This design was run with a modified .lib file in place of the original IHP SG13G2 PDK's. Gate delays, capacitances and power were changed (see the excerpt below), so these are not the results of the original IHP SG13G2. The PDK's .lef, .gds and wire RC files are unchanged.

==> src/rtl/toll_pkg.sv <==
// Shared constants and types for the toll condition generator.
// Calendar field widths, day encoding, rush-hour/late-night bounds, wrap limits.
package toll_pkg;

  localparam int unsigned DAY_W  = 3;
  localparam int unsigned HOUR_W = 5;
  localparam int unsigned MIN_W  = 6;

  localparam logic [DAY_W-1:0] MON = 3'd0;
  localparam logic [DAY_W-1:0] TUE = 3'd1;
  localparam logic [DAY_W-1:0] WED = 3'd2;
  localparam logic [DAY_W-1:0] THU = 3'd3;
  localparam logic [DAY_W-1:0] FRI = 3'd4;
  localparam logic [DAY_W-1:0] SAT = 3'd5;
  localparam logic [DAY_W-1:0] SUN = 3'd6;

  localparam logic [HOUR_W-1:0] RUSH_AM_LO = 5'd7;
  localparam logic [HOUR_W-1:0] RUSH_AM_HI = 5'd9;
  localparam logic [HOUR_W-1:0] RUSH_PM_LO = 5'd16;
  localparam logic [HOUR_W-1:0] RUSH_PM_HI = 5'd18;
  localparam logic [HOUR_W-1:0] NIGHT_LO   = 5'd22;
  localparam logic [HOUR_W-1:0] NIGHT_HI   = 5'd5;

  localparam logic [MIN_W-1:0]  MIN_MAX  = 6'd59;
  localparam logic [HOUR_W-1:0] HOUR_MAX = 5'd23;
  localparam logic [DAY_W-1:0]  DAY_MAX  = SUN;

  typedef struct packed {
    logic [DAY_W-1:0]  day;
    logic [HOUR_W-1:0] hour;
    logic [MIN_W-1:0]  min;
  } cal_t;

  // Rush-hour hour ranges; weekday qualification is applied by the caller.
  function automatic logic is_rush_hour(input logic [HOUR_W-1:0] h);
    return ((h >= RUSH_AM_LO) && (h <= RUSH_AM_HI)) ||
           ((h >= RUSH_PM_LO) && (h <= RUSH_PM_HI));
  endfunction

  function automatic logic is_late_night(input logic [HOUR_W-1:0] h);
    return (h >= NIGHT_LO) || (h <= NIGHT_HI);
  endfunction

endpackage

==> src/rtl/toll_condition_gen_traffic_window.sv <==
// toll_traffic_window: counts cars per WINDOW_MIN-minute window and latches
// HT when a window closes.
// Ports: clk, rst (sync, active-high), tick (minute strobe), car (vehicle
// strobe), HT (registered high-traffic flag for the last completed window).
module toll_traffic_window #(
  parameter int unsigned HT_THRESH  = 20,
  parameter int unsigned WINDOW_MIN = 5,
  parameter int unsigned CNT_W      = 8
) (
  input  logic clk,
  input  logic rst,
  input  logic tick,
  input  logic car,
  output logic HT
);

  localparam int unsigned WIN_W = $clog2(WINDOW_MIN + 1);
  localparam int unsigned SUM_W = CNT_W + 1;

  logic [WIN_W-1:0] win_min_q, win_min_d;
  logic [CNT_W-1:0] car_cnt_q, car_cnt_d;
  logic             ht_q, ht_d;
  logic [SUM_W-1:0] sum_c;
  logic [CNT_W-1:0] cnt_sat_c;

  // One extra bit of headroom exposes the overflow used for saturation.
  assign sum_c     = {1'b0, car_cnt_q} + SUM_W'(car);
  assign cnt_sat_c = sum_c[CNT_W] ? {CNT_W{1'b1}} : sum_c[CNT_W-1:0];

  // Next-state: accumulate cars, close the window on its last tick.
  always_comb begin
    win_min_d = win_min_q;
    car_cnt_d = cnt_sat_c;
    ht_d      = ht_q;
    if (tick) begin
      if (win_min_q == WIN_W'(WINDOW_MIN - 1)) begin
        // A car on the closing tick belongs to the closing window.
        ht_d      = (sum_c >= SUM_W'(HT_THRESH));
        car_cnt_d = '0;
        win_min_d = '0;
      end else begin
        win_min_d = win_min_q + WIN_W'(1);
      end
    end
  end

  always_ff @(posedge clk) begin
    if (rst) begin
      win_min_q <= '0;
      car_cnt_q <= '0;
      ht_q      <= 1'b0;
    end else begin
      win_min_q <= win_min_d;
      car_cnt_q <= car_cnt_d;
      ht_q      <= ht_d;
    end
  end

  assign HT = ht_q;

endmodule

==> src/rtl/toll_condition_gen.sv <==
// toll_condition_gen: minute/hour/day calendar with load checking, and the
// WD/RH/LN/HT condition bits feeding the toll rate classifier.
// Ports: clk, rst (sync, active-high), tick (minute strobe), car (vehicle
// strobe), load + load_day/hour/min (calendar preset), load_err (pulse on
// out-of-range load field), WD/RH/LN/HT (condition bits), day/hour/min
// (current calendar).
module toll_condition_gen
  import toll_pkg::*;
#(
  parameter int unsigned HT_THRESH  = 20,
  parameter int unsigned WINDOW_MIN = 5,
  parameter int unsigned CNT_W      = 8
) (
  input  logic              clk,
  input  logic              rst,
  input  logic              tick,
  input  logic              car,
  input  logic              load,
  input  logic [DAY_W-1:0]  load_day,
  input  logic [HOUR_W-1:0] load_hour,
  input  logic [MIN_W-1:0]  load_min,
  output logic              load_err,
  output logic              WD,
  output logic              RH,
  output logic              LN,
  output logic              HT,
  output logic [DAY_W-1:0]  day,
  output logic [HOUR_W-1:0] hour,
  output logic [MIN_W-1:0]  min
);

  cal_t cal_q, cal_d;
  logic err_q, err_d;
  logic wd_q, wd_d;
  logic rh_q, rh_d;
  logic ln_q, ln_d;
  logic day_ok_c, hour_ok_c, min_ok_c;
  logic win_tick_c;

  assign day_ok_c  = (load_day  <= DAY_MAX);
  assign hour_ok_c = (load_hour <= HOUR_MAX);
  assign min_ok_c  = (load_min  <= MIN_MAX);

  // Calendar next-state: load beats tick; each load field is checked alone.
  always_comb begin
    cal_d = cal_q;
    err_d = 1'b0;
    if (load) begin
      if (day_ok_c)  cal_d.day  = load_day;
      if (hour_ok_c) cal_d.hour = load_hour;
      if (min_ok_c)  cal_d.min  = load_min;
      err_d = ~(day_ok_c & hour_ok_c & min_ok_c);
    end else if (tick) begin
      if (cal_q.min == MIN_MAX) begin
        cal_d.min = '0;
        if (cal_q.hour == HOUR_MAX) begin
          cal_d.hour = '0;
          cal_d.day  = (cal_q.day == DAY_MAX) ? MON : cal_q.day + DAY_W'(1);
        end else begin
          cal_d.hour = cal_q.hour + HOUR_W'(1);
        end
      end else begin
        cal_d.min = cal_q.min + MIN_W'(1);
      end
    end
  end

  // Condition decode from the registered calendar; RH and LN hour ranges
  // do not overlap, so the error rate class can never be produced.
  always_comb begin
    wd_d = (cal_q.day <= FRI);
    rh_d = wd_d & is_rush_hour(cal_q.hour);
    ln_d = is_late_night(cal_q.hour);
  end

  always_ff @(posedge clk) begin
    if (rst) begin
      cal_q <= '0;
      err_q <= 1'b0;
      wd_q  <= 1'b0;
      rh_q  <= 1'b0;
      ln_q  <= 1'b0;
    end else begin
      cal_q <= cal_d;
      err_q <= err_d;
      wd_q  <= wd_d;
      rh_q  <= rh_d;
      ln_q  <= ln_d;
    end
  end

  // A tick swallowed by a load does not advance the traffic window either.
  assign win_tick_c = tick & ~load;

  toll_traffic_window #(
    .HT_THRESH (HT_THRESH),
    .WINDOW_MIN(WINDOW_MIN),
    .CNT_W     (CNT_W)
  ) u_window (
    .clk (clk),
    .rst (rst),
    .tick(win_tick_c),
    .car (car),
    .HT  (HT)
  );

  assign load_err = err_q;
  assign WD       = wd_q;
  assign RH       = rh_q;
  assign LN       = ln_q;
  assign day      = cal_q.day;
  assign hour     = cal_q.hour;
  assign min      = cal_q.min;

endmodule

==> config.mk <==
export PLATFORM = ihp-sg13g2
export DESIGN_NAME = toll_condition_gen
export DESIGN_NICKNAME = d
export VERILOG_FILES = /design/src/rtl/toll_pkg.sv /design/src/rtl/toll_condition_gen_traffic_window.sv /design/src/rtl/toll_condition_gen.sv
export SDC_FILE = /design/constraint.sdc
export NUM_CORES = 1
export LEC_CHECK = 0
export BUFFER_PORTS_ARGS = -buffer_cell sg13g2_buf_2
export CAP_MARGIN = 40
export CORE_MARGIN = 20
export CORE_UTILIZATION = 38
export CTS_CLUSTER_DIAMETER = 120
export CTS_CLUSTER_SIZE = 8
export DETAILED_ROUTE_END_ITERATION = 8
export LIB_FILES = /design/modified/sg13g2_stdcell_typ_1p20V_25C.lib
export PLACE_DENSITY = 0.58
export SYNTH_ARGS = -nofsm -noshare
export SYNTH_HDL_FRONTEND = slang
export SYNTH_HIERARCHICAL = 1
export SYNTH_SLANG_ARGS = --single-unit
==> constraint.sdc <==
create_clock -name clk -period 3.1 [get_ports clk]
set_input_delay 0.31 -clock clk [delete_from_list [all_inputs] [get_ports clk]]
set_output_delay 0.31 -clock clk [all_outputs]
set_load 0.02 [all_outputs]
==> ihp-sg13g2_excerpts/config.mk <==
# Excerpt of ihp-sg13g2/config.mk
# A value set with ?= is a default, which the design's own settings replace.
export DONT_USE_CELLS += \
sg13g2_lgcp_1 \
sg13g2_sighold \
sg13g2_slgcp_1 \
sg13g2_dfrbp_2
export IO_PLACER_V ?= Metal2
export IO_PLACER_H ?= Metal3
export MIN_ROUTING_LAYER    ?= Metal2
export MAX_ROUTING_LAYER    ?= Metal5
==> ihp-sg13g2_excerpts/tech.lef <==
# Excerpt of ihp-sg13g2/lef/sg13g2_tech.lef
LAYER Metal2
  TYPE ROUTING ;
  DIRECTION VERTICAL ;
  PITCH 0.48 ;
  WIDTH 0.20 ;
END Metal2
LAYER Metal3
  TYPE ROUTING ;
  DIRECTION HORIZONTAL ;
  PITCH 0.42 ;
  WIDTH 0.20 ;
END Metal3
LAYER Metal4
  TYPE ROUTING ;
  DIRECTION VERTICAL ;
  PITCH 0.48 ;
  WIDTH 0.20 ;
END Metal4
LAYER Metal5
  TYPE ROUTING ;
  DIRECTION HORIZONTAL ;
  PITCH 0.42 ;
  WIDTH 0.20 ;
END Metal5
# Excerpt of ihp-sg13g2/lef/sg13g2_stdcell.lef
SITE CoreSite
  CLASS CORE ;
  SIZE 0.48 BY 3.78 ;
END CoreSite
==> ihp-sg13g2_excerpts/setRC.tcl <==
# Excerpt of ihp-sg13g2/setRC.tcl
# Resistance in kohm and capacitance in pF, per um of wire. Final timing uses extracted values instead.
set_layer_rc -layer Metal2 -resistance 2.53519E-03 -capacitance 1.69121E-04
set_layer_rc -layer Metal3 -resistance 1.54329E-03 -capacitance 1.82832E-04
set_layer_rc -layer Metal4 -resistance 6.31424E-04 -capacitance 1.66454E-04
set_layer_rc -layer Metal5 -resistance 6.84051E-04 -capacitance 8.57431E-05
set_wire_rc -signal -resistance 2.07259E-03 -capacitance 1.73072E-04
set_wire_rc -clock -resistance 2.48603E-03 -capacitance 1.44812E-04
==> ihp-sg13g2_excerpts/modified/cells.lib <==
/* modified .lib: these are not the original PDK's values */
/* Excerpt of the modified library that the flow read. Cells: for some kinds of gate, the type with
   the most instances after synthesis of the first run. It also covers part of the worst setup path
   after layout of the first run. Delay tables are given for some arcs of that path, cut to the rows
   and columns near its slews and loads. Of an arc's conditions, only those that set its delay on
   the path are kept. Further tables are examples, with their first few index points only.
   Everything else is left out. */
/* /design/modified/sg13g2_stdcell_typ_1p20V_25C.lib (modified) */
library (sg13g2_stdcell_typ_1p20V_25C) {
  delay_model : table_lookup;
  capacitive_load_unit (1,pf);
  leakage_power_unit : "1pW";
  time_unit : "1ns";
  voltage_unit : "1V";
  nom_voltage : 1.2;
  power_lut_template (POWER_7x7ds1) {
    variable_1 : input_transition_time;
    variable_2 : total_output_net_capacitance;
  }
  lu_table_template (TIMING_DELAY_7x7ds1) {
    variable_1 : input_net_transition;
    variable_2 : total_output_net_capacitance;
  }
  power_lut_template (passive_POWER_7x1ds1) {
    variable_1 : input_transition_time;
  }
  cell (sg13g2_a21oi_1) {
    area : 9.072;
    cell_leakage_power : 90.4368;
    pin (Y) {
      direction : "output";
      function : "!((A1*A2)+B1)";
      internal_power () {
        related_pin : "B1";
        rise_power (POWER_7x7ds1) {
          index_1 ("0.0186, 0.0966");
          index_2 ("0.001, 0.0234, 0.039");
          values ( \
            "0.00213864, 0.00256534, 0.00252598", \
            "0.00208195, 0.00232801, 0.00237381" \
          );
        }
      }
    }
    pin (A1) {
      direction : "input";
      capacitance : 0.00337559;
      rise_capacitance : 0.00334423;
      fall_capacitance : 0.00340695;
    }
    pin (A2) {
      direction : "input";
      capacitance : 0.00341543;
      rise_capacitance : 0.00346732;
      fall_capacitance : 0.00336354;
    }
    pin (B1) {
      direction : "input";
      capacitance : 0.00322368;
      rise_capacitance : 0.00330266;
      fall_capacitance : 0.00314472;
    }
  }
  cell (sg13g2_a221oi_1) {
    area : 14.5152;
    pin (Y) {
      direction : "output";
      function : "!((A1*A2)+(B1*B2)+C1)";
      timing () {
        related_pin : "A2";
        timing_sense : negative_unate;
        timing_type : combinational;
        when : "(A1 * B1 * !B2 * !C1)";
        cell_rise (TIMING_DELAY_7x7ds1) {
          index_1 ("0.0186, 0.0966");
          index_2 ("0.001, 0.0234, 0.039");
          values ( \
            "0.145904, 0.391483, 0.560276", \
            "0.183132, 0.430258, 0.599305" \
          );
        }
      }
    }
    pin (A1) {
      direction : "input";
      capacitance : 0.00332254;
      rise_capacitance : 0.0032942;
      fall_capacitance : 0.00335087;
    }
    pin (A2) {
      direction : "input";
      capacitance : 0.00336277;
      rise_capacitance : 0.00341685;
      fall_capacitance : 0.00330869;
    }
    pin (B1) {
      direction : "input";
      capacitance : 0.00327547;
      rise_capacitance : 0.00326616;
      fall_capacitance : 0.00328479;
    }
    pin (B2) {
      direction : "input";
      capacitance : 0.00338306;
      rise_capacitance : 0.00345548;
      fall_capacitance : 0.00331065;
    }
    pin (C1) {
      direction : "input";
      capacitance : 0.00319861;
      rise_capacitance : 0.00328537;
      fall_capacitance : 0.00311184;
    }
  }
  cell (sg13g2_and3_1) {
    area : 12.7008;
    cell_leakage_power : 87.9972;
    pin (X) {
      direction : "output";
      function : "(A*B*C)";
      timing () {
        related_pin : "A";
        timing_sense : positive_unate;
        timing_type : combinational;
        cell_rise (TIMING_DELAY_7x7ds1) {
          index_1 ("0.0186, 0.0966");
          index_2 ("0.001, 0.0234, 0.039");
          values ( \
            "0.134851, 0.248262, 0.314206", \
            "0.18255, 0.296727, 0.363104" \
          );
        }
      }
    }
    pin (A) {
      direction : "input";
      capacitance : 0.00273858;
      rise_capacitance : 0.00273089;
      fall_capacitance : 0.00274626;
    }
    pin (B) {
      direction : "input";
      capacitance : 0.00271556;
      rise_capacitance : 0.00276105;
      fall_capacitance : 0.00267007;
    }
    pin (C) {
      direction : "input";
      capacitance : 0.00272428;
      rise_capacitance : 0.00278274;
      fall_capacitance : 0.00266582;
    }
  }
  cell (sg13g2_buf_1) {
    area : 7.2576;
    cell_leakage_power : 63.9839;
    pin (X) {
      direction : "output";
      function : "A";
      timing () {
        related_pin : "A";
        timing_sense : positive_unate;
        timing_type : combinational;
        cell_rise (TIMING_DELAY_7x7ds1) {
          index_1 ("0.0186, 0.0966");
          index_2 ("0.0234, 0.039, 0.0648");
          values ( \
            "0.148756, 0.204969, 0.297757", \
            "0.192504, 0.248809, 0.34145" \
          );
        }
      }
    }
    pin (A) {
      direction : "input";
      capacitance : 0.00230866;
      rise_capacitance : 0.00233858;
      fall_capacitance : 0.00227873;
    }
  }
  cell (sg13g2_dfrbpq_1) {
    area : 48.9888;
    cell_leakage_power : 199.101;
    pin (Q) {
      direction : "output";
      function : "IQ";
      timing () {
        related_pin : "CLK";
        timing_sense : non_unate;
        timing_type : rising_edge;
        cell_rise (TIMING_DELAY_7x7ds1) {
          index_1 ("0.0186, 0.0966, 0.174");
          index_2 ("0.001, 0.0234");
          values ( \
            "0.135991, 0.192754", \
            "0.168678, 0.225941", \
            "0.19101, 0.248168" \
          );
        }
      }
    }
    pin (CLK) {
      direction : "input";
      capacitance : 0.00301895;
      rise_capacitance : 0.00323659;
      fall_capacitance : 0.00276504;
      internal_power () {
        rise_power (passive_POWER_7x1ds1) {
          index_1 ("0.0186, 0.0966");
          values ( \
            "0.00883744, 0.0085284" \
          );
        }
      }
    }
    pin (D) {
      direction : "input";
      capacitance : 0.00154739;
      rise_capacitance : 0.00153639;
      fall_capacitance : 0.00155839;
    }
    pin (RESET_B) {
      direction : "input";
      capacitance : 0.00554446;
      rise_capacitance : 0.00555528;
      fall_capacitance : 0.00553543;
    }
    ff (IQ,IQN) {
      clear : "RESET_B'";
      clocked_on : "CLK";
      next_state : "D";
    }
  }
  cell (sg13g2_inv_1) {
    area : 5.4432;
    cell_leakage_power : 30.8716;
    pin (Y) {
      direction : "output";
      function : "!(A)";
      timing () {
        related_pin : "A";
        timing_sense : negative_unate;
        timing_type : combinational;
        cell_rise (TIMING_DELAY_7x7ds1) {
          index_1 ("0.0966, 0.174, 0.3294, 0.6408");
          index_2 ("0.001, 0.0234, 0.039");
          values ( \
            "0.0573601, 0.183426, 0.248172", \
            "0.0712214, 0.231883, 0.304181", \
            "0.088488, 0.306845, 0.398036", \
            "0.10875, 0.415712, 0.538659" \
          );
        }
      }
    }
    pin (A) {
      direction : "input";
      capacitance : 0.0026954;
      rise_capacitance : 0.00274405;
      fall_capacitance : 0.00264677;
    }
  }
  cell (sg13g2_mux2_1) {
    area : 18.144;
    cell_leakage_power : 105.926;
    pin (X) {
      direction : "output";
      function : "(!S*A0)+(S*A1)";
      timing () {
        related_pin : "A0";
        timing_sense : positive_unate;
        timing_type : combinational;
        cell_rise (TIMING_DELAY_7x7ds1) {
          index_1 ("0.0186, 0.0966");
          index_2 ("0.001, 0.0234");
          values ( \
            "0.0847611, 0.160528", \
            "0.122863, 0.198986" \
          );
        }
      }
    }
    pin (A0) {
      direction : "input";
      capacitance : 0.0025303;
      rise_capacitance : 0.00256894;
      fall_capacitance : 0.00249165;
    }
    pin (A1) {
      direction : "input";
      capacitance : 0.002625;
      rise_capacitance : 0.00266348;
      fall_capacitance : 0.00258651;
    }
    pin (S) {
      direction : "input";
      capacitance : 0.00459578;
      rise_capacitance : 0.0046379;
      fall_capacitance : 0.00455367;
    }
  }
  cell (sg13g2_nand2b_1) {
    area : 9.072;
    cell_leakage_power : 51.4472;
    pin (Y) {
      direction : "output";
      function : "!(!A_N*B)";
    }
    pin (A_N) {
      direction : "input";
      capacitance : 0.00219734;
      rise_capacitance : 0.00222666;
      fall_capacitance : 0.00216801;
    }
    pin (B) {
      direction : "input";
      capacitance : 0.00296486;
      rise_capacitance : 0.00308084;
      fall_capacitance : 0.0028489;
    }
  }
  cell (sg13g2_nand2b_2) {
    area : 14.5152;
    pin (Y) {
      direction : "output";
      function : "!(!A_N*B)";
      timing () {
        related_pin : "A_N";
        timing_sense : positive_unate;
        timing_type : combinational;
        cell_fall (TIMING_DELAY_7x7ds1) {
          index_1 ("0.0186, 0.0966, 0.174");
          index_2 ("0.001, 0.0468");
          values ( \
            "0.116215, 0.259762", \
            "0.168894, 0.312751", \
            "0.204984, 0.350611" \
          );
        }
      }
    }
    pin (A_N) {
      direction : "input";
      capacitance : 0.00215569;
      rise_capacitance : 0.00218745;
      fall_capacitance : 0.00212393;
    }
    pin (B) {
      direction : "input";
      capacitance : 0.00550335;
      rise_capacitance : 0.00559421;
      fall_capacitance : 0.00541248;
    }
  }
  cell (sg13g2_nor2_1) {
    area : 7.2576;
    cell_leakage_power : 54.7295;
    pin (Y) {
      direction : "output";
      function : "!(A+B)";
    }
    pin (A) {
      direction : "input";
      capacitance : 0.00310149;
      rise_capacitance : 0.00307242;
      fall_capacitance : 0.00313056;
    }
    pin (B) {
      direction : "input";
      capacitance : 0.00297744;
      rise_capacitance : 0.00305263;
      fall_capacitance : 0.00290225;
    }
  }
  cell (sg13g2_nor2b_1) {
    area : 9.072;
    pin (Y) {
      direction : "output";
      function : "!(A+!B_N)";
      timing () {
        related_pin : "B_N";
        timing_sense : positive_unate;
        timing_type : combinational;
        cell_rise (TIMING_DELAY_7x7ds1) {
          index_1 ("0.174, 0.3294");
          index_2 ("0.001, 0.0234");
          values ( \
            "0.124449, 0.253551", \
            "0.154507, 0.284389" \
          );
        }
      }
    }
    pin (A) {
      direction : "input";
      capacitance : 0.00298195;
      rise_capacitance : 0.00305733;
      fall_capacitance : 0.00290657;
    }
    pin (B_N) {
      direction : "input";
      capacitance : 0.00231125;
      rise_capacitance : 0.00234205;
      fall_capacitance : 0.00228045;
    }
  }
  cell (sg13g2_o21ai_1) {
    area : 9.072;
    cell_leakage_power : 92.4472;
    pin (Y) {
      direction : "output";
      function : "!((A1+A2)*B1)";
      timing () {
        related_pin : "A1";
        timing_sense : negative_unate;
        timing_type : combinational;
        cell_rise (TIMING_DELAY_7x7ds1) {
          index_1 ("0.0186, 0.0966, 0.174");
          index_2 ("0.001, 0.0234, 0.039");
          values ( \
            "0.0695152, 0.232572, 0.344223", \
            "0.0991622, 0.266273, 0.378219", \
            "0.118439, 0.295116, 0.407471" \
          );
        }
      }
      internal_power () {
        related_pin : "B1";
        rise_power (POWER_7x7ds1) {
          index_1 ("0.0186, 0.0966, 0.174");
          index_2 ("0.001, 0.0234, 0.039");
          values ( \
            "0.00131187, 0.00170969, 0.00170378", \
            "0.00119306, 0.00152686, 0.00155704", \
            "0.00130792, 0.0014148, 0.00152043" \
          );
        }
      }
    }
    pin (A1) {
      direction : "input";
      capacitance : 0.00306811;
      rise_capacitance : 0.0031524;
      fall_capacitance : 0.00298382;
    }
    pin (A2) {
      direction : "input";
      capacitance : 0.00303995;
      rise_capacitance : 0.00321006;
      fall_capacitance : 0.00286983;
    }
    pin (B1) {
      direction : "input";
      capacitance : 0.00292076;
      rise_capacitance : 0.00300265;
      fall_capacitance : 0.00283887;
    }
  }
  cell (sg13g2_or2_1) {
    area : 9.072;
    cell_leakage_power : 79.2775;
    pin (X) {
      direction : "output";
      function : "(A+B)";
      timing () {
        related_pin : "A";
        timing_sense : positive_unate;
        timing_type : combinational;
        cell_rise (TIMING_DELAY_7x7ds1) {
          index_1 ("0.0186, 0.0966, 0.174");
          index_2 ("0.001, 0.0234, 0.039");
          values ( \
            "0.0648217, 0.140692, 0.19064", \
            "0.10756, 0.184032, 0.234041", \
            "0.135122, 0.212594, 0.262555" \
          );
        }
      }
    }
    pin (A) {
      direction : "input";
      capacitance : 0.00246875;
      rise_capacitance : 0.0024593;
      fall_capacitance : 0.00247819;
    }
    pin (B) {
      direction : "input";
      capacitance : 0.00229712;
      rise_capacitance : 0.00234896;
      fall_capacitance : 0.00224527;
    }
  }
  cell (sg13g2_tiehi) {
    area : 7.2576;
    cell_leakage_power : 24.3878;
    pin (L_HI) {
      direction : "output";
      function : "1";
    }
  }
  cell (sg13g2_xnor2_1) {
    area : 14.5152;
    cell_leakage_power : 79.8545;
    pin (Y) {
      direction : "output";
      function : "!(A^B)";
      timing () {
        related_pin : "A";
        timing_sense : non_unate;
        timing_type : combinational;
        cell_rise (TIMING_DELAY_7x7ds1) {
          index_1 ("0.0186, 0.0966, 0.174");
          index_2 ("0.001, 0.0234, 0.039");
          values ( \
            "0.0549401, 0.188279, 0.27911", \
            "0.0827572, 0.220769, 0.311968", \
            "0.100038, 0.248831, 0.340817" \
          );
        }
      }
    }
    pin (A) {
      direction : "input";
      capacitance : 0.0059591;
      rise_capacitance : 0.00599428;
      fall_capacitance : 0.00592392;
    }
    pin (B) {
      direction : "input";
      capacitance : 0.00539361;
      rise_capacitance : 0.00541619;
      fall_capacitance : 0.00537103;
    }
  }
}
(results with the modified .lib)
Word-level counts from Yosys, hierarchy flattened
Cells that the tools add are included.
Widths: inputs -> output; s select.
{"block": "totals", "regBits": 30, "output_inout_bits": 19, "in_bits": 19, "wordCells": 65}
{"block": "op_classes", "bitwise_logic": 6, "order_cmp": 11, "n_reduce_logical": 12, "add_sub_neg": 5, "n_eq_ne": 7, "n_mux": 14}
{"cell": "$mux 8", "n": 4}
{"cell": "$mux 14", "n": 2}
{"cell": "$mux 3", "n": 4}
{"cell": "$mux 6", "n": 2}
{"cell": "$ge 5x5->1 const B", "n": 2}
{"cell": "$le 5x5->1 const B", "n": 2}
{"cell": "$mux 5", "n": 2}
{"cell": "$add 8x1->9", "n": 1}
{"cell": "$ge 9x5->1 const B", "n": 1}
{"cell": "$add 3x1->3 const B", "n": 2}
{"cell": "$add 6x1->6 const B", "n": 1}
{"cell": "$eq 3x3->1 const B", "n": 2}
{"cell": "$eq 6x6->1 const B", "n": 1}
{"cell": "$le 3x3->1 const B", "n": 2}
{"cell": "$le 6x6->1 const B", "n": 1}
{"cell": "$ne 2x1->1 const B", "n": 3}
{"cell": "$reduce_bool 2->1", "n": 3}
{"cell": "$add 5x1->5 const B", "n": 1}
{"cell": "$eq 5x5->1 const B", "n": 1}
{"cell": "$ge 5x3->1 const B", "n": 1}
{"cell": "$le 5x3->1 const B", "n": 1}
{"cell": "$le 5x4->1 const B", "n": 1}
{"cell": "$and 1x1->1", "n": 4}
{"cell": "$reduce_and 2->1", "n": 2}
{"cell": "6 further kinds", "n": 9}

Longest topological paths before layout
Gate-level depths: netlist of the first run.
{"block": "depth", "ltp_word": 6, "mapped_depth": 6, "depth_no_buf": 5}

Modules after synthesis
The synthesis of the first run kept the hierarchy.
{"mod": "toll_condition_gen", "seq_area_each_um2": 881.8, "cells_per_inst": 145, "n_inst": 1, "area_per_inst_um2": 2077.3}
{"mod": "toll_traffic_window", "seq_area_each_um2": 587.9, "cells_per_inst": 73, "n_inst": 1, "area_per_inst_um2": 1170.3}

Least setup slack after synthesis of the first run
OpenSTA, ideal clock, no wires.
{"block": "synth_path", "path_type": "input port to flip-flop", "from": "in load", "to": "reg u_window.car_cnt_q[0]", "path_buffers": 1, "arrival_time_ps": 1164, "required_time_ps": 2988, "setup_time_ps": 112, "slack_ps": 1824, "cell_stages": 6, "cell_sequence": "nand2b_2 -> inv_1 -> nand2b_1 -> o21ai_1 -> buf_2 -> a21oi_1"}
{"block": "synth_between", "elab_chain_len": 3}
{"element": "start, declared", "line": "toll_condition_gen.sv:18", "text": "input logic load,"}
{"element": "$not 1->1 (no source line)"}
{"element": "$and 1x1->1", "line": "toll_condition_gen.sv:93", "text": "assign win_tick_c = tick & ~load;"}
{"element": "via win_tick_c", "line": "toll_condition_gen.sv:38", "text": "logic win_tick_c;"}
{"element": "$mux 8", "line": "toll_condition_gen_traffic_window.sv:35", "text": "if (tick) begin"}
{"element": "end signal, assigned", "line": "toll_condition_gen_traffic_window.sv:54", "text": "car_cnt_q <= car_cnt_d;"}
{"element": "end, declared", "line": "toll_condition_gen_traffic_window.sv:21", "text": "logic [CNT_W-1:0] car_cnt_q, car_cnt_d;"}
The timed path passes the listed nets, and every way through them passes these cells.
A chain may end at the register's enable or synchronous reset.

Final worst setup path of the first run
{"block": "layout_path", "from": "in load", "to": "reg u_window.ht_q, in the netlist u_window/HT"}
{"block": "layout_between", "elab_chain_len": 3}
{"element": "$not 1->1 (no source line)"}
{"element": "$and 1x1->1", "line": "toll_condition_gen.sv:93"}
{"element": "via win_tick_c", "line": "toll_condition_gen.sv:38"}
{"element": "$reduce_and 2->1 (no source line)"}
{"element": "end signal, assigned", "line": "toll_condition_gen_traffic_window.sv:55", "text": "ht_q <= ht_d;"}
{"element": "end, declared", "line": "toll_condition_gen_traffic_window.sv:22", "text": "logic ht_q, ht_d;"}
The timed path passes the listed nets, and every way through them passes these cells.

Use of the excerpt's cells after synthesis of the first run
{"lib_cell": "dfrbpq_1", "n": 30, "area_um2": 1469.7}
{"lib_cell": "a21oi_1", "n": 28, "area_um2": 254.0}
{"lib_cell": "inv_1", "n": 22, "area_um2": 119.8}
{"lib_cell": "o21ai_1", "n": 16, "area_um2": 145.2}
{"lib_cell": "nor2_1", "n": 16, "area_um2": 116.1}
{"lib_cell": "nand2b_1", "n": 11, "area_um2": 99.8}
{"lib_cell": "a221oi_1", "n": 6, "area_um2": 87.1}
{"lib_cell": "nor2b_1", "n": 6, "area_um2": 54.4}
{"lib_cell": "and3_1", "n": 5, "area_um2": 63.5}
{"lib_cell": "buf_1", "n": 4, "area_um2": 29.0}
{"lib_cell": "mux2_1", "n": 3, "area_um2": 54.4}
{"lib_cell": "or2_1", "n": 3, "area_um2": 27.2}
{"lib_cell": "xnor2_1", "n": 2, "area_um2": 29.0}
{"lib_cell": "tiehi", "n": 2, "area_um2": 14.5}
{"lib_cell": "nand2b_2", "n": 1, "area_um2": 14.5}
{"lib_cell": "other types (18)", "n": 63, "area_um2": 669.3}
{"lib_cell": "all cells", "n": 218, "area_um2": 3247.6}

Worst setup path after layout of the first run, arc by arc
Loads are pin plus wire capacitance. Wire resistance can move a delay away from a plain table lookup.
{"block": "layout_launch", "path_type": "input port to flip-flop", "input_arrival_ns": 0.3100}
{"lib_cell": "buf_2", "pins": "A->X", "edges": "fall->fall", "wire_delay_in_ns": 0.0001, "input_slew_ns": 0.0001, "load_cap_pF": 0.0102, "cell_delay_ns": 0.0835, "out_arrival_ns": 0.3935}
{"lib_cell": "nand2b_2", "pins": "A_N->Y", "edges": "fall->fall", "wire_delay_in_ns": 0.0001, "input_slew_ns": 0.0355, "load_cap_pF": 0.0381, "cell_delay_ns": 0.2439, "out_arrival_ns": 0.6375}
{"lib_cell": "inv_1", "pins": "A->Y", "edges": "fall->rise", "wire_delay_in_ns": 0.0002, "input_slew_ns": 0.1743, "load_cap_pF": 0.0065, "cell_delay_ns": 0.1110, "out_arrival_ns": 0.7487}
{"lib_cell": "buf_1", "pins": "A->X", "edges": "rise->rise", "wire_delay_in_ns": 0.0000, "input_slew_ns": 0.0865, "load_cap_pF": 0.0346, "cell_delay_ns": 0.2270, "out_arrival_ns": 0.9758}
{"lib_cell": "nor2b_1", "pins": "B_N->Y", "edges": "rise->rise", "wire_delay_in_ns": 0.0003, "input_slew_ns": 0.1891, "load_cap_pF": 0.0077, "cell_delay_ns": 0.1660, "out_arrival_ns": 1.1421}
{"lib_cell": "nand2b_1", "pins": "B->Y", "edges": "rise->fall", "wire_delay_in_ns": 0.0000, "input_slew_ns": 0.0845, "load_cap_pF": 0.0044, "cell_delay_ns": 0.1015, "out_arrival_ns": 1.2436}
{"lib_cell": "a221oi_1", "pins": "A2->Y", "edges": "fall->rise", "wire_delay_in_ns": 0.0000, "input_slew_ns": 0.0623, "load_cap_pF": 0.0029, "cell_delay_ns": 0.1876, "out_arrival_ns": 1.4313}
{"block": "layout_capture", "arrival_time_ns": 1.4313, "required_time_ns": 3.2780, "slack_ns": 1.8467}

(results with the modified .lib)
==> summary.txt, run 1 <==
Layout
  – Area taken by flip-flops and latches: approximately 1500 sq um
  – Antenna diodes: 0
  – Layout Cell Area excl Fill: between 3000 and 4000 sq um
  – Fraction of layout instances using a drive strength above 1: 17.5%
  – Number of inserted filler cells in the final layout: around 500
  – Net count reported at finish: roughly 320
  – Area of the multi-input gates: 1610 sq um
  – Area Growth Syn to Fin: 21.6%

Floorplanning
  – Num tapcells: 0
  – Area of the core: about 8000 sq um
  – Chip height: roughly 130 microns
  – Number of top-level pins: 38
  – Die Span X: roughly 130 microns
  – Starting density of the core: 40.5%
  – Std-Cell Rows: 23
  – Die Area: ~18000 sq um

Yosys
  – Synth unique cells: 33
  – Top cell type by total area after synthesis: sg13g2_dfrbpq_1
  – Post-Synthesis Cell Area: roughly 3200 sq um
  – Number of warnings reported in the yosys synthesis log: 4
  – Largest cells by area after synthesis: sg13g2_dfrbpq_1 (45%), sg13g2_a21oi_1 (7.8%), sg13g2_o21ai_1 (4.5%)
  – Post-Syn Area per Cell: between 10 and 15 sq um
  – Top cell type's share of synthesized area: a little under half
  – Synthesized instance count: 218
  – Flip-flop cell with the highest count after synthesis: sg13g2_dfrbpq_1
  – #FFs+latches synth: 30
  – Share of the yosys chip area belonging to registers: between 40% and 50%

Power
  – Register share of total power: between 60% and 70%
  – Pwr/cell area: approximately 180 nW/um^2
  – Clock network power share: between 20% and 30%
  – Switching Fraction: a little under a quarter
  – Highest ir drop seen on vdd: 0.00141 V
  – Internal power: ~0.56 mW
  – Net switching power: approximately 0.16 mW
  – Logic gate share of total power: 11.5%
  – LEAKAGE: between 100 and 150 nW

STA
  – Crit share post-route: 40.4%
  – Slew of the pin with the lowest slew margin: about 0.40 ns
  – Sum of negative setup slack: 0 ns
  – Unrepaired setup endpoints after global routing: false
  – Maximum clock frequency: about 800 MHz
  – Final Slew Violations: 0
  – Final clock skew: slightly above 0.007 ns
  – Time the worst path needs with I/O delays and setup: 1.25 ns
  – Number of endpoints with negative hold slack in the final report: 0
  – Number of max-fanout violations in the final report: 0
  – Headroom to the max-slew limit: 83.9%
  – Number of endpoints failing setup at the final stage: 0

Clock network
  – Post-cts gate resize count: 0
  – Clock insertion delay at the later pin of the skew report: 0.31 ns
  – CTS sink cnt: 30
  – CTS Root Buffer Type: sg13g2_buf_4
  – Register clock-pin slew on the reported worst setup and hold paths: approximately 0.05 ns
  – Maximum level of the CTS H-tree: 3
  – Buffer levels on the longest clock path: 2
  – Number of buffers added for setup after CTS: 0
  – TritonCTS buffer count: 9
  – CTS tree: done
  – Count of hold-fix buffers inserted at cts: 0

Drt
  – Violation count after the first detailed-routing iteration: 74
  – Number of nets with antenna violations after detailed routing: 0
  – Detailed Route WL: around 6400 microns
  – Final routed DRC violation total: 0
  – Post-DR vias/cell: 5.70
  – Pre-Repair DR Iteration Count: 4
  – Vias: 1692
  – WL per Instance: between 20 and 25 microns

Hold path
  – Path type of the worst min-delay path: primary input to register

Global routing
  – Antenna violations before repair: 0
  – Global-route wire length before repair: 10300 microns
  – Combined global-route utilization of all metal layers: around 5.3%
  – Maximum number of pins on one net before global-route repair: 9
  – Number of global-route vias before repair: ~1700
  – Total overflow reported by the global router: 0

Placement
  – Area of placed instances: about 3800 sq um
  – Port Buf Inserts: 37
  – Estimated wirelength of the detail-placed design: roughly 5000 microns
  – Routability-driven placement congestion ratio: between 0.5 and 0.6

Setup path
  – Critical-path maximum fanout: 8
  – Kind of critical path: primary input to register
  – Category of the worst setup path launch point: primary input
  – Critical path endpoint category: register
  – Critical path arrival: around 1.4 ns
  – Endpoint required time on the critical path: roughly 3.3 ns

Run
  – Number of max-cap violations: 0

Status
  – Run status: complete, no violations
worst paths after layout:
| path | from | endpoint | cells past startpoint | slack, ns |
|---|---|---|---|---|
| max | load | u_window/HT | 7 | 1.85 |
| min | rst | u_window/win_min_q[0] | 2 | 0.16 |
| max reg2reg | min[2] | hour[4] | 5 | 1.87 |
| min reg2reg | u_window/car_cnt_q[2] | u_window/car_cnt_q[2] | 2 | 0.32 |
registers in the layout (all words and copies together) (netlist names):
name and flops:
day 3, LN 1, load_err 1, hour 5, u_window/win_min_q 3, u_window/car_cnt_q 8
min 6, RH 1, WD 1, u_window/HT 1
critical path, stage by stage:
cell,delay (ns)
sg13g2_buf_2,0.08
sg13g2_nand2b_2,0.24
sg13g2_inv_1,0.11
sg13g2_buf_1,0.23
sg13g2_nor2b_1,0.17
sg13g2_nand2b_1,0.10
sg13g2_a221oi_1,0.19
metal layers:
| metal | routed length [microns] | vias to the layer above | share of wire (%) | GRT usage [%] |
|---|---|---|---|---|
| Metal1 | - | 928 | - | - |
| Metal2 | 3280 | 741 | 51 | 12.5 |
| Metal3 | 3040 | 23 | 47 | 9.15 |
| Metal4 | 87 | 0 | 1.4 | 0 |
| Metal5 | 0 | - | 0 | 0 |
cells in the final DEF, fill, tap and decap left out, drive strengths merged, types with 2 or more instances in the layout:
cell type and instances:
buf 54, dfrbpq 30, tiehi 30, a21oi 28, inv 24, o21ai 16
nor2 16, nor3 13, nand2b 12, nand2 10, nand3 7, nor4 7
a221oi 6, nor2b 6, and3 5, a22oi 5, and4 5, nand3b 4
or2 4, nand4 3, and2 3, mux2 3, xnor2 2
cells by family (layout without fill, tap and decap cells):
| logic type | Yosys count | count (layout) | synth area share [%] |
|---|---|---|---|
| other cells | 2 | 30 | 0.447 |
| simple gates | 97 | 97 | 29.4 |
| xor+xnor | 3 | 3 | 1.34 |
| buf+inv | 27 | 78 | 4.86 |
| flops | 30 | 30 | 45.3 |
| compound gates | 56 | 56 | 17.0 |
| mux | 3 | 3 | 1.68 |
synthesized netlist by cell type, types with 6 or more instances:
cell type / n
sg13g2_a21oi_1: 28
sg13g2_a221oi_1: 6
sg13g2_dfrbpq_1: 30
sg13g2_inv_1: 22
sg13g2_nand2_1: 9
sg13g2_nand2b_1: 11
sg13g2_nand3_1: 7
sg13g2_nor2_1: 16
sg13g2_nor2b_1: 6
sg13g2_nor3_1: 13
sg13g2_o21ai_1: 16
power groups by stage:
stage          Clock (mW)  Combinational, mW  Sequential (mW)
6_report            0.186             0.0824            0.450
5_1_grt             0.210             0.0924            0.452
4_1_cts             0.194             0.0828            0.450
3_5_place_dp            0             0.0824            0.456
3_3_place_gp            0             0.0830            0.456
2_1_floorplan           0             0.0437            0.462
metrics by stage:
| stage | total power [mW] | utilization, % | worst slack, ns | hold WS (ns) | cells |
|---|---|---|---|---|---|
| 6_report | 0.718 | 49.3 | 1.85 | 0.160 | 297 |
| 5_1_grt | 0.754 | 49.3 | 1.72 | 0.142 | 297 |
| 4_1_cts | 0.726 | 49.3 | 1.85 | 0.147 | 297 |
| 3_5_place_dp | 0.538 | 47.5 | 1.54 | 0.303 | 286 |
| 3_3_place_gp | 0.539 | 47.5 | 1.56 | 0.297 | 286 |
| 2_1_floorplan | 0.506 | - | 1.82 | 0.269 | 246 |
area by class of cell:
| type | count | share of cell area, % |
|---|---|---|
| clock buffer | 9 | 3.31 |
| multi-input combinational | 159 | 40.7 |
| inverter | 22 | 3.03 |
| timing repair buffer | 45 | 9.97 |
| sequential | 30 | 37.2 |
| tie | 30 | 5.51 |
| clock inverter | 2 | 0.276 |
Power figures use the tool's default switching activity.
==> inputs of run 2 (changes only) <==
Settings changed: ABC_AREA set to 1, PLACE_DENSITY 0.58 to 0.6.
Clock period 3.1 ns to 1.15 ns, I/O delays scaled along.
(results with the modified .lib)
==> run 2 against run 1 <==
Effect of this change: critical path depth grew 1; worst hold slack lost 0.10 ns; setup slack lost 1.8 ns; register-to-register slack lost 1.8 ns; sequential share of layout area shrank 1.9 points; die area grew 2.0%; first-iteration DRC count shrank 50%; final area grew 5.4%; synthesized cell count grew 12%; clock power grew to 2.7 times the previous value; final cell count grew 14%; utilization shrank 0.26 points; largest power group unchanged.
==> summary.txt, run 2 <==
Yosys
  – Top cell type's share of synthesized area: 44.0% (was 45.3%)
  – Synth unique cells: 25 (was 33)
  – Top cells by count, synth: sg13g2_nor2_1 (53), sg13g2_nor3_1 (33), sg13g2_dfrbpq_1 (30), sg13g2_inv_1 (28), sg13g2_nor2b_1 (15) (was sg13g2_dfrbpq_1 (30), sg13g2_a21oi_1 (28), sg13g2_inv_1 (22), sg13g2_nor2_1 (16), sg13g2_o21ai_1 (16))
  – Xor-xnor portion of the synthesized cell area: 2.61% (was 1.34%)
  – #FFs+latches synth: 30 (unchanged)
  – Dominant combinational cell family by area after synthesis: simple AND/OR/NAND/NOR gates (unchanged)
  – Fraction of the mapped netlist area in simple logic gates: 38.0% (was 29.4%)
  – Largest cells by area after synthesis: sg13g2_dfrbpq_1 (44%), sg13g2_nor2_1 (12%), sg13g2_nor3_1 (9.0%) (was sg13g2_dfrbpq_1 (45%), sg13g2_a21oi_1 (7.8%), sg13g2_o21ai_1 (4.5%))
  – Synthesized instance count: 245 (was 218)
  – Flip-flop cell with the highest count after synthesis: sg13g2_dfrbpq_1 (unchanged)
  – Post-Syn Area per Cell: 13.6 sq um (was 14.9 sq um)
  – Post-Synthesis Cell Area: 3340 sq um (was 3250 sq um)
  – Multiplexer area fraction after synthesis: 0% (was 1.68%)
  – Top cell type by total area after synthesis: sg13g2_dfrbpq_1 (unchanged)
  – Synthesized-area fraction occupied by ao, oa, aoi and oai cells: 8.14% (was 17.0%)
  – Most frequent cell after synthesis: sg13g2_nor2_1 (was sg13g2_dfrbpq_1)
  – Share of the yosys chip area belonging to registers: 44.0% (was 45.3%)
  – Number of warnings reported in the yosys synthesis log: 4 (unchanged)

Layout
  – Max FFs per register: 8 (unchanged)
  – Layout Cell Area excl Fill: 4160 sq um (was 3950 sq um)
  – Leading cell type in the layout, fill and taps excluded: sg13g2_nor2_1 (was sg13g2_buf_2)
  – Net count reported at finish: 359 (was 316)
  – Number of inserted filler cells in the final layout: 554 (was 504)
  – Register name with the most flops: u_window/car_cnt_q (unchanged)
  – Antenna diodes: 0 (unchanged)
  – Area Growth Syn to Fin: 24.5% (was 21.6%)
  – Final core utilization: 49.0% (was 49.3%)
  – Commonest cells after routing, fill and taps aside: sg13g2_nor2_1 (52), sg13g2_buf_2 (39), sg13g2_nor3_1 (33) (was sg13g2_buf_2 (37), sg13g2_dfrbpq_1 (30), sg13g2_tiehi (30))
  – Fraction of layout instances using a drive strength above 1: 22.6% (was 17.5%)
  – Area of the multi-input gates: 1640 sq um (was 1610 sq um)
  – Final standard cell count with taps included and fillers excluded: 340 (was 297)
  – Area taken by flip-flops and latches: 1470 sq um (about the same)

Power
  – LEAKAGE: 124 nW (was 116 nW)
  – Net switching power: 0.480 mW (was 0.163 mW)
  – Pwr/cell area: 483 nW/um^2 (was 182 nW/um^2)
  – Internal power: 1.53 mW (was 0.555 mW)
  – Logic gate share of total power: 14.5% (was 11.5%)
  – Register share of total power: 60.2% (was 62.7%)
  – Clock network power share: 25.2% (was 25.8%)
  – Highest ir drop seen on vdd: 0.00270 V (was 0.00141 V)
  – Switching Fraction: 23.9% (was 22.7%)

Global routing
  – Metal3 routing resource usage after global routing: 8.51% (was 9.15%)
  – Number of global-route vias before repair: 1802 (was 1726)
  – Antenna violations before repair: 0 (unchanged)
  – Global-route wire length before repair: 10300 microns (about the same)
  – Global-route track usage on Metal4: 0% (unchanged)
  – Maximum number of pins on one net before global-route repair: 9 (unchanged)
  – GRT busiest layer: Metal2 (unchanged)
  – Combined global-route utilization of all metal layers: 5.22% (was 5.31%)
  – Metal2 track demand over resource: 12.9% (was 12.5%)
  – Total overflow reported by the global router: 0 (unchanged)

Placement
  – Routability-driven placement congestion ratio: 0.529 (was 0.532)
  – Estimated wirelength of the detail-placed design: 4950 microns (was 5000 microns)
  – Area of placed instances: 3980 sq um (was 3810 sq um)
  – Placed cell count: 325 (was 286)
  – Setup Slack @ Placement: 0.0382 ns (was 1.54 ns)
  – Port Buf Inserts: 37 (unchanged)

Drt
  – Vias: 1715 (was 1692)
  – Post-DR vias/cell: 5.04 (was 5.70)
  – Final routed DRC violation total: 0 (unchanged)
  – WL per Instance: 18.5 microns (was 21.6 microns)
  – Pre-Repair DR Iteration Count: 4 (unchanged)
  – Number of nets with antenna violations after detailed routing: 0 (unchanged)
  – Detailed Route WL: 6280 microns (was 6410 microns)
  – Violation count after the first detailed-routing iteration: 37 (was 74)

STA
  – Headroom to the max-slew limit: 87.3% (was 83.9%)
  – Maximum clock frequency: roughly 900 MHz
  – Slack of the critical path: 0.0572 ns (was 1.85 ns)
  – Crit share post-route: 95.0%
  – Final clock skew: 0.00763 ns (was 0.00713 ns)
  – Number of endpoints with negative hold slack in the final report: 0 (unchanged)
  – Number of max-fanout violations in the final report: 0 (unchanged)
  – Time the worst path needs with I/O delays and setup: between 1 and 1.5 ns
  – Unrepaired setup endpoints after global routing: true (was false)
  – Final-layout worst hold slack: 0.0568 ns (was 0.160 ns)
  – Final Slew Violations: 0 (unchanged)
  – Number of endpoints failing setup at the final stage: 0 (unchanged)
  – Slew of the pin with the lowest slew margin: 0.318 ns (was 0.403 ns)

Clock network
  – Count of hold-fix buffers inserted at cts: 0 (unchanged)
  – Clock insertion delay at the later pin of the skew report: 0.30 ns (was 0.31 ns)
  – Buffer levels on the longest clock path: 2 (unchanged)
  – TritonCTS buffer count: 9 (unchanged)
  – CTS sink cnt: 30 (unchanged)
  – CTS tree: done (unchanged)
  – CTS Root Buffer Type: sg13g2_buf_4 (unchanged)
  – Maximum level of the CTS H-tree: 3 (unchanged)
  – Register clock-pin slew on the reported worst setup and hold paths: 0.05 ns (about the same)

Floorplanning
  – Num tapcells: 0 (unchanged)
  – Chip height: 134 microns (was 132 microns)
  – Std-Cell Rows: 24 (was 23)
  – Die Area: 17900 sq um (was 17500 sq um)
  – Number of top-level pins: 38 (unchanged)
  – Area of the core: 8490 sq um (was 8010 sq um)
  – Starting density of the core: 39.4% (was 40.5%)
  – Die Span X: 134 microns (was 132 microns)

Setup path
  – Critical path arrival: 1.28 ns (was 1.43 ns)
  – Category of the worst setup path launch point: register (was primary input)
  – Critical-path maximum fanout: 6 (was 8)
  – Critical path endpoint category: register (unchanged)
  – Endpoint required time on the critical path: 1.34 ns (was 3.28 ns)
  – Kind of critical path: register to register (was primary input to register)

Status
  – Run status: complete, no violations (unchanged)

Hold path
  – Path type of the worst min-delay path: primary input to register (unchanged)

Run
  – Number of max-cap violations: 0 (unchanged)
run 2: cell types whose count changed after synthesis, sizes merged, moves of 6 or more:
| cell | before | now |
|---|---|---|
| inv | 22 | 30 |
| a21oi | 28 | 13 |
| nor3 | 13 | 39 |
| nor2 | 16 | 59 |
| nand2b | 12 | 2 |
| nand2 | 10 | 17 |
| a221oi | 6 | 0 |
| nand3 | 7 | 1 |
| nor2b | 6 | 20 |
run 2: what timing repair did:
item                       4_1_cts  5_1_grt
gates resized for setup          0        6
setup buffers                    0        4
setup endpoints to repair        0       10
run 2: final cells by class:
cell class                      count  area share (%)
Clock inverter                      2           0.262
Sequential cell                    30            35.4
Timing Repair Buffer               61            12.5
Multi-Input combinational cell    178            39.4
Tie cell                           30            5.23
Clock buffer                        9            3.14
Inverter                           30            4.14
run 2: power by group through the flow:
stage	Clock (mW)	Sequential [mW]	Combinational, mW
detailed placement	0	1.23	0.289
global route	0.568	1.21	0.331
finish	0.507	1.21	0.292
CTS	0.525	1.21	0.292
floorplan	0	1.25	0.165
global placement	0	1.23	0.289
run 2: final timing paths:
path | start | to | depth (start not counted) | slack [ns]
min reg2reg | u_window/win_min_q[1] | u_window/win_min_q[1] | 2 | 0.29
max | u_window/car_cnt_q[0] | u_window/car_cnt_q[1] | 8 | 0.06
min | rst | WD | 2 | 0.06
max reg2reg | u_window/car_cnt_q[0] | u_window/car_cnt_q[1] | 8 | 0.06
run 2: cells by family after synthesis:
kind of cell,after synthesis
buffers and inverters,35
XOR/XNOR,6
AND/OR/NAND/NOR,143
AO/OA/AOI/OAI,29
flip-flops,30
other,2
run 2: per-layer routing:
metal / wire, microns / vias to the layer above
Metal5: 0 / -
Metal1: - / 977
Metal2: 3240 / 719
Metal4: 99 / 0
Metal3: 2940 / 19
run 2: per-stage QoR:
| step | power [mW] | TNS (ns) |
|---|---|---|
| floorplan | 1.42 | 0 |
| global placement | 1.51 | 0 |
| detailed placement | 1.52 | 0 |
| CTS | 2.03 | 0 |
| global route | 2.11 | -0.143 |
| finish | 2.01 | 0 |
run 2: critical path, stage by stage, from the launching register on:
cell             delay, ns
sg13g2_dfrbpq_2       0.17
sg13g2_nand2_2        0.07
sg13g2_nor3_2         0.12
sg13g2_nand2_2        0.11
sg13g2_nor3_2         0.13
sg13g2_nand2_2        0.13
sg13g2_nor2_2         0.14
sg13g2_nor2_1         0.06
sg13g2_nor2_1         0.06
